==> config.mk <==
export PLATFORM = asap7
export DESIGN_NAME = cpu_step_controller
export DESIGN_NICKNAME = d
export VERILOG_FILES = /design/src/rtl/cpu_step_controller.sv
export SDC_FILE = /design/constraint.sdc
export NUM_CORES = 1
export LEC_CHECK = 0
export BUFFER_PORTS_ARGS = -buffer_cell BUFx2_ASAP7_75t_R
export CAP_MARGIN = 20
export CORE_MARGIN = 2
export CORE_UTILIZATION = 50
export CORNER = BC
export CTS_BUF_LIST = BUFx8_ASAP7_75t_R
export DETAILED_ROUTE_END_ITERATION = 10
export HOLD_SLACK_MARGIN = 15.0
export PLACE_DENSITY = 0.81
export SYNTH_ARGS = -nofsm -noshare
export SYNTH_HDL_FRONTEND = slang
export SYNTH_SLANG_ARGS = --single-unit
==> constraint.sdc <==
# times in ps, capacitances in fF
create_clock -name clk -period 280 [get_ports clk]
set_input_delay 56 -clock clk [delete_from_list [all_inputs] [get_ports clk]]
set_output_delay 56 -clock clk [all_outputs]
set_load 5 [all_outputs]
==> src/rtl/cpu_step_controller.sv <==
// Multi-cycle sequencer for the single-cycle CPU datapath.
// Steps each instruction through FETCH/DECODE/EXECUTE/WRITEBACK and supports
// run, halt, single-step and a PC breakpoint. Counts retired instructions.
module cpu_step_controller #(
  parameter int PC_W    = 8,
  parameter int COUNT_W = 16
) (
  input  logic               clk,
  input  logic               rst,
  input  logic               run_i,
  input  logic               step_i,
  input  logic               halt_req_i,
  input  logic               resume_i,
  input  logic               bp_en_i,
  input  logic [PC_W-1:0]    bp_addr_i,
  input  logic [PC_W-1:0]    pc_i,
  input  logic               ctrl_regwrite_i,
  output logic               pc_en_o,
  output logic               ir_load_o,
  output logic               reg_we_o,
  output logic               busy_o,
  output logic               halted_o,
  output logic [2:0]         state_o,
  output logic [COUNT_W-1:0] instr_count_o
);

  typedef enum logic [2:0] {
    IDLE      = 3'd0,
    FETCH     = 3'd1,
    DECODE    = 3'd2,
    EXECUTE   = 3'd3,
    WRITEBACK = 3'd4,
    HALTED    = 3'd5
  } state_t;

  state_t          state, state_n;
  logic            mode, mode_n;     // 1 = continuous, 0 = single step
  logic            halt_pending;
  logic            step_q;
  logic            step_rise;
  logic            halt_eff;
  logic            bp_hit;
  logic [PC_W-1:0] pc_next;

  assign step_rise = step_i & ~step_q;
  // A request arriving in the same cycle as a decision point is honoured
  // immediately, not one cycle late.
  assign halt_eff  = halt_pending | halt_req_i;
  // Breakpoint is checked against the PC the instruction is about to advance to.
  assign pc_next   = pc_i + PC_W'(1);
  assign bp_hit    = bp_en_i & (pc_next == bp_addr_i);

  // State, mode, halt request latch, step edge register.
  always_ff @(posedge clk or posedge rst) begin
    if (rst) begin
      state        <= IDLE;
      mode         <= 1'b0;
      halt_pending <= 1'b0;
      step_q       <= 1'b0;
    end else begin
      state  <= state_n;
      mode   <= mode_n;
      step_q <= step_i;
      // Clearing on entry wins so a one-shot request cannot re-halt after resume.
      if (state_n == HALTED && state != HALTED) halt_pending <= 1'b0;
      else if (halt_req_i)                      halt_pending <= 1'b1;
    end
  end

  // Retired-instruction counter, saturating at all-ones.
  always_ff @(posedge clk or posedge rst) begin
    if (rst)                                         instr_count_o <= '0;
    else if (state == WRITEBACK && ~&instr_count_o)  instr_count_o <= instr_count_o + COUNT_W'(1);
  end

  // Next-state and mode selection.
  always_comb begin
    state_n = state;
    mode_n  = mode;
    case (state)
      IDLE: begin
        if (halt_eff)       state_n = HALTED;
        else if (run_i)     begin state_n = FETCH; mode_n = 1'b1; end
        else if (step_rise) begin state_n = FETCH; mode_n = 1'b0; end
      end
      FETCH:     state_n = DECODE;
      DECODE:    state_n = EXECUTE;
      EXECUTE:   state_n = WRITEBACK;
      WRITEBACK: begin
        if (halt_eff || bp_hit) state_n = HALTED;
        else if (mode && run_i) state_n = FETCH;
        else                    state_n = IDLE;
      end
      HALTED: begin
        if (resume_i)       state_n = IDLE;
        else if (step_rise) begin state_n = FETCH; mode_n = 1'b0; end
      end
      default: state_n = IDLE;
    endcase
  end

  // Datapath controls decoded straight from the state register.
  always_comb begin
    ir_load_o = (state == FETCH);
    pc_en_o   = (state == WRITEBACK);
    reg_we_o  = (state == WRITEBACK) & ctrl_regwrite_i;
    busy_o    = (state == FETCH) || (state == DECODE) ||
                (state == EXECUTE) || (state == WRITEBACK);
    halted_o  = (state == HALTED);
    state_o   = state;
  end

endmodule

==> metrics.md, run 1 <==
| Metric | Value |
|---|---|
| Status | finished clean |
| Hold_ws | ~23 ps |
| Final Setup Violations | 0 |
| Overall routing resource usage | 0.0490 |
| Synth area leader | DFFASRHQNx1 |
| Top_reg_cell synth | DFFASRHQNx1 |
| Die Height | 10.6 um |
| Nets@finish | approximately 250 |
| # clock sinks | 22 |
| Synth top area share | 0.384 |
| Critical R2R Launch | instr_count_o[1] |
| First-pass GRT wire length | between 700 and 800 um |
| Hold Path Sink | step_q |
| Static leakage | around 15 nW |
| Std cell rows | 23 |
| Setup_tns | 0 ps |
| Via density | about 6 |
| CTS tree | built |
| PortBufs | 47 |
| GPL Wtd Cong | just over 0.5 |
| Fin crit share | 0.851 |
| Layout area overhead | 28.1% |
| Gr ovfl total | 0 |
| Worst Hold Class | primary input to flip-flop |
| Data required time of the critical path | approximately 220 ps |
| Hold Path Cell Cnt | 1 |
| Clock transition at the registers of the reported paths | approximately 13 ps |
| Final worst path period need | around 240 ps |
| Synthesized flop and latch total | 22 |
| WS Path Type | flip-flop to output pin |
| Drt total wl | roughly 440 um |
| Max Cap Viol | 0 |
| Share of layout cells above drive strength 1 | 0.392 |
| Synth unique cells | 29 |
| Max clock buf depth | 2 |
| Post-route cell area | 27.8 um2 |
| Syn Std Cell Area | around 22 um2 |
| Reg2reg setup slack | approximately 48 ps |
| Final Max Slew Viols | 0 |
| Hold Buf Count CTS | 0 |
| Post-Syn Instances | approximately 160 |
| Slew HR | 0.584 |
| Final clock skew | 1.34 ps |
| Post-synth ARST share | 1.00 |
| Yosys warns | 1 |
| Starting density of the core | 0.535 |
| VDD IR max | slightly below 7000 uV |
| Unrepaired setup endpoints after global routing | no |
| R2R cell count | 5 |
| Num CTS Buffers | 3 |
| Clock root buffer | BUFx8 |
| Sequential share of the synthesized area | 0.384 |
| I/O pins | 48 |
| Vias in the first global route | 1529 |
| Core area | 40.6 um2 |
| Post-DP HPWL | 380 um |
| FMAX | approximately 4200 MHz |
| DRT antenna net count | 0 |
| CP startpoint kind | flip-flop |
| Worst slew pin tran | between 100 and 150 ps |
| Largest net degree at the start of global routing | 23 |
| Pwr/cell area | between 15000 and 20000 nW/um2 |
| Vias | 1613 |
| Largest fanout on the critical path | 11 |
| First drt pass iteration count | 2 |
| DP Area | between 20 and 30 um2 |
| DRC marker count from the first detailed-route iteration | 22 |
| Reg2reg end | instr_count_o[10] |
| Routed len/inst | ~1.6 um |
| Die area | 112 um2 |
| # DRC | 0 |
| Hold Crit Start | step_i |
| Fill count | approximately 230 |
| H-tree levels | 1 |
| Die width | between 10 and 15 um |
| Post-CTS setup buffer count | 0 |
| Arr. time, crit path | roughly 180 ps |
| Area contributors post-synth | DFFASRHQNx1 38%, XNOR2x2 11%, XNOR2x1 7.3% |
| Post-Syn Area per Cell | about 0.14 um2 |
| Critical path endpoint category | output pin |
| Clk Latency, worst-skew pair | roughly 35 ps |
| Ant. Diodes | 0 |
| Endpoints failing hold | 0 |
| # resized after CTS | 0 |
through the flow:
step	setup slack, ps	utilization	total power, mW	std cells
final	41.7	0.685	0.548	273
after CTS	41.3	0.685	0.552	273
after detailed placement	46.2	0.670	0.462	269
after global routing	35.7	0.685	0.567	273
after floorplan	61.9	-	0.393	178
after global placement	49.0	0.670	0.461	269
where the power goes:
part | internal [mW] | switching [mW]
logic | 0.135 | 0.163
clock network | 0.0506 | 0.0400
registers | 0.127 | 0.0318
total | 0.313 | 0.235
cells in the mapped netlist (all sizes together), types with 4 or more instances:
cell / n
BUF: 5
INV: 31
NOR2: 6
AND3: 13
DFFASRHQN: 22
XNOR2: 24
NAND2: 9
OR5: 4
OR3: 6
AND4: 10
kinds of logic after synthesis:
family / share of synthesized area
buf+inv: 0.0833
simple gates: 0.263
other cells: 0.00202
compound gates: 0.0692
flops: 0.384
xor+xnor: 0.198
registers in the layout (all words and copies together) (netlist names):
register,cells
mode,1
halt_pending,1
step_q,1
state_o,3
instr_count_o,16
metal layers:
layer	vias up	global-route usage	routed length [um]
M7	-	0	0
M6	0	0	0
M5	0	0.0193	31
M4	31	0.0220	44
M3	103	0.102	216
M2	859	0.0947	151
M1	620	-	-
critical path, cell delays in order, from the launching register on:
cell and delay [ps]:
DFFASRHQNx1 66, OR2x2 31, INVx1 13, AND2x2 17
BUFx2 19
worst max path at each step:
stage	cells after the start	to	from	slack [ps]
floorplan	6	reg_we_o	state_o[1]	62
global placement	6	state_o[2]	pc_i[2]	49
detailed placement	6	state_o[2]	pc_i[2]	46
CTS	4	reg_we_o	state_o[2]	41
global route	4	reg_we_o	state_o[2]	36
finish	4	reg_we_o	state_o[2]	42
layout by cell type (no fill, tap or decap), types with 3 or more instances in the layout:
master	Yosys	layout
AND4x1	5	5
DFFASRHQNx1	22	22
AND4x2	5	5
OA21x2	3	3
OR3x1	6	6
INVx1	31	31
BUFx3	1	3
BUFx2	3	47
OR5x1	4	4
TIEHIx1	1	22
AOI21x1	3	3
AND2x2	3	3
XNOR2x1	9	9
AND3x1	12	12
NAND2x1	9	9
NOR2x1	6	6
XNOR2x2	15	15
BUFx8	0	3
AO21x1	3	3
layout make-up:
cell class | instances | area (um2) | area share
Tap cell | 46 | 1.34 | 0.0483
Timing Repair Buffer | 50 | 3.69 | 0.133
Clock inverter | 1 | 0.0729 | 0.00262
Sequential cell | 22 | 8.34 | 0.300
Multi-Input combinational cell | 98 | 11.5 | 0.414
Inverter | 31 | 1.36 | 0.0488
Tie cell | 22 | 0.962 | 0.0346
Clock buffer | 3 | 0.525 | 0.0189
Power figures use the tool's default switching activity.
==> inputs of run 2 (changes only) <==
Clock period 280 ps to 226 ps, I/O delays scaled along.
==> run 2 against run 1 <==
Critical path depth rose by 1. Count of clock-buffer cells in the layout did not move. Register-to-register slack got worse by 35 ps. Hold slack better by 1.8 ps. Clock skew down 0.16 ps. Sequential share of layout area down 1.0 points. Utilization is 2.4 points higher. Critical endpoint unchanged.
==> metrics.md, run 2 (synthesis gave the netlist of run 1 again) <==
| Metric | Value |
|---|---|
| Status | finished clean (unchanged) |
| Endpoints failing hold | 0 (unchanged) |
| Nets@finish | 264 (was 252) |
| Layout area overhead | 32.7% (was 28.1%) |
| Final worst slack | 6.53 ps (was 41.7 ps) |
| Switch share | 0.419 (was 0.429) |
| Largest fanout on the critical path | 9 (was 11) |
| Biggest register | instr_count_o (unchanged) |
| WS Path Type | flip-flop to output pin (unchanged) |
| Post-CTS setup buffer count | 0 (unchanged) |
| Max clock buf depth | 2 (unchanged) |
| Commonest non-fill, non-tap cells in the layout | 48 x BUFx2, 30 x INVx1, 22 x DFFASRHQNx1, 22 x TIEHIx1, 15 x XNOR2x2 (was 47 x BUFx2, 31 x INVx1, 22 x DFFASRHQNx1, 22 x TIEHIx1, 15 x XNOR2x2) |
| Ant. Diodes | 0 (unchanged) |
| Slew HR | 0.574 (was 0.584) |
| Design Power | 0.700 mW (was 0.548 mW) |
| Final Setup Violations | 0 (unchanged) |
| Setup_tns | 0 ps (unchanged) |
| Clk Latency, worst-skew pair | 34 ps (was 35 ps) |
| Critical R2R Launch | instr_count_o[1] (unchanged) |
| Die width | 10.6 um (unchanged) |
| CP max stage cell | DFFASRHQNx1 (unchanged) |
| Final Max Slew Viols | 0 (unchanged) |
| Num CTS Buffers | 3 (unchanged) |
| Hold_ws | 24.9 ps (was 23.1 ps) |
| First drt pass iteration count | 4 (was 2) |
| H-tree levels | 1 (unchanged) |
| Slowest stage delay, CP | 45 ps (was 66 ps) |
| Worst Hold Class | primary input to flip-flop (unchanged) |
| I/O pins | 48 (unchanged) |
| Flop pwr share | 0.252 (was 0.290) |
| PortBufs | 47 (unchanged) |
| Vias in the first global route | 1625 (was 1529) |
| Clock share of power | 0.148 (was 0.165) |
| Die area | 112 um2 (unchanged) |
| Pwr/cell area | 24300 nW/um2 (was 19700 nW/um2) |
| Arr. time, crit path | 174 ps (was 182 ps) |
| Unrepaired setup endpoints after global routing | no (unchanged) |
| CP startpoint kind | flip-flop (unchanged) |
| DRT antenna net count | 0 (unchanged) |
| Clock root buffer | BUFx8 (unchanged) |
| Core area | 40.6 um2 (unchanged) |
| Comb power frac | 0.599 (was 0.544) |
| Gr ovfl total | 0 (unchanged) |
| Std cell rows | 23 (unchanged) |
| Detail Route M3 WL | 231 um (was 216 um) |
| Worst slew pin tran | 136 ps (was 133 ps) |
| Critical path endpoint category | output pin (unchanged) |
| Internal Pwr Total | 0.407 mW (was 0.313 mW) |
| Most common cell after layout, fill and taps aside | BUFx2 (unchanged) |
| CTS tree | built (unchanged) |
| Setup crit start | state_o[1] (was state_o[2]) |
| Largest net degree at the start of global routing | 23 (unchanged) |
| Via density | 5.87 (was 5.91) |
| FMAX | between 4000 and 5000 MHz |
| Worst path buffer plus inverter count | 2 (unchanged) |
| Max Cap Viol | 0 (unchanged) |
| Starting density of the core | 0.535 (unchanged) |
| First-pass GRT wire length | 729 um (was 723 um) |
| Die Height | 10.6 um (unchanged) |
| Final clock skew | 1.18 ps (was 1.34 ps) |
| P_sw | 0.293 mW (was 0.235 mW) |
| Crit path max-delay family | simple AND/OR/NAND/NOR gates (was flip-flops) |
| Clock transition at the registers of the reported paths | 12 ps (was 13 ps) |
| GPL Wtd Cong | 0.536 (was 0.518) |
| Overall routing resource usage | 0.0489 (was 0.0490) |
| Drt total wl | 455 um (was 444 um) |
| # DRC | 0 (unchanged) |
| DRC marker count from the first detailed-route iteration | 14 (was 22) |
| Routed len/inst | 1.60 um (was 1.63 um) |
| Vias | 1668 (was 1613) |
| DR WL M4 | 45 um (was 44 um) |
| Post-DP HPWL | 389 um (was 380 um) |
| Static leakage | 15.7 nW (was 14.6 nW) |
| Share of layout cells above drive strength 1 | 0.420 (was 0.392) |
| Final worst path period need | between 200 and 250 ps |
| DRT M2 WL | 148 um (was 151 um) |
| Max reg flops | 16 (unchanged) |
| CP cell instances | NAND2x1 > OR2x2 > INVx2 > AND2x2 > BUFx2 (was OR2x2 > INVx1 > AND2x2 > BUFx2) |
| # clock sinks | 22 (unchanged) |
| Hold Crit Start | step_i (unchanged) |
| Post-placement setup slack | 9.33 ps (was 46.2 ps) |
| VDD IR max | 10700 uV (was 6720 uV) |
| Data required time of the critical path | 181 ps (was 224 ps) |
| Fin crit share | 0.971 |
==> run 2: cell count changes in the layout (fill, tap and decap cells not counted) <==
cell / before / now
OR4x1: 2 / 3
INVx1: 31 / 30
INVx3: 1 / 0
BUFx2: 47 / 48
INVx2: 0 / 1
BUFx3: 3 / 13
==> run 2: worst paths after layout <==
path / to / slack, ps / depth (start not counted)
min in group asynchronous: step_q / 41 / 2
min: step_q / 25 / 2
min reg2reg: instr_count_o[5] / 42 / 1
max: reg_we_o / 7 / 5
max reg2reg: instr_count_o[13] / 13 / 5
max in group asynchronous: instr_count_o[12] / 161 / 2
==> run 2: layout make-up <==
class                           count  area [um2]
Timing Repair Buffer               61        4.64
Tap cell                           46        1.34
Inverter                           31        1.37
Tie cell                           22       0.962
Clock buffer                        3       0.525
Sequential cell                    22        8.34
Multi-Input combinational cell     99        11.6
Fill cell                         231        11.8
==> run 2: what timing repair did <==
action | in CTS | in global routing
setup endpoints to repair | 1 | 2
pin swaps | 0 | 1
cloned | 0 | 1
hold endpoints to repair | 1 | 0
gates resized for setup | 1 | 0
hold buffers | 1 | 0
==> run 2: metrics by stage <==
step,instance area (um2),std cells,utilization
6_report,28.8,284,0.709
2_1_floorplan,22.6,178,-
3_3_place_gp,28.1,279,0.692
3_5_place_dp,28.1,279,0.692
4_1_cts,28.7,283,0.707
5_1_grt,28.8,284,0.709
==> run 2: power by group through the flow <==
| stage | Clock (mW) | Combinational [mW] | Sequential [mW] |
|---|---|---|---|
| finish | 0.104 | 0.419 | 0.177 |
| CTS | 0.105 | 0.423 | 0.177 |
| detailed placement | 0 | 0.421 | 0.179 |
| global route | 0.108 | 0.438 | 0.179 |
| global placement | 0 | 0.418 | 0.178 |
| floorplan | 0 | 0.301 | 0.186 |
==> run 2: metal layers <==
metal  up-vias  part of all wire  GRT usage
M7           -                 0          0
M6           0                 0          0
M5           0             0.064     0.0174
M4          32             0.099     0.0216
M3          90              0.51      0.104
M2         897              0.33     0.0938
M1         649                 -          -
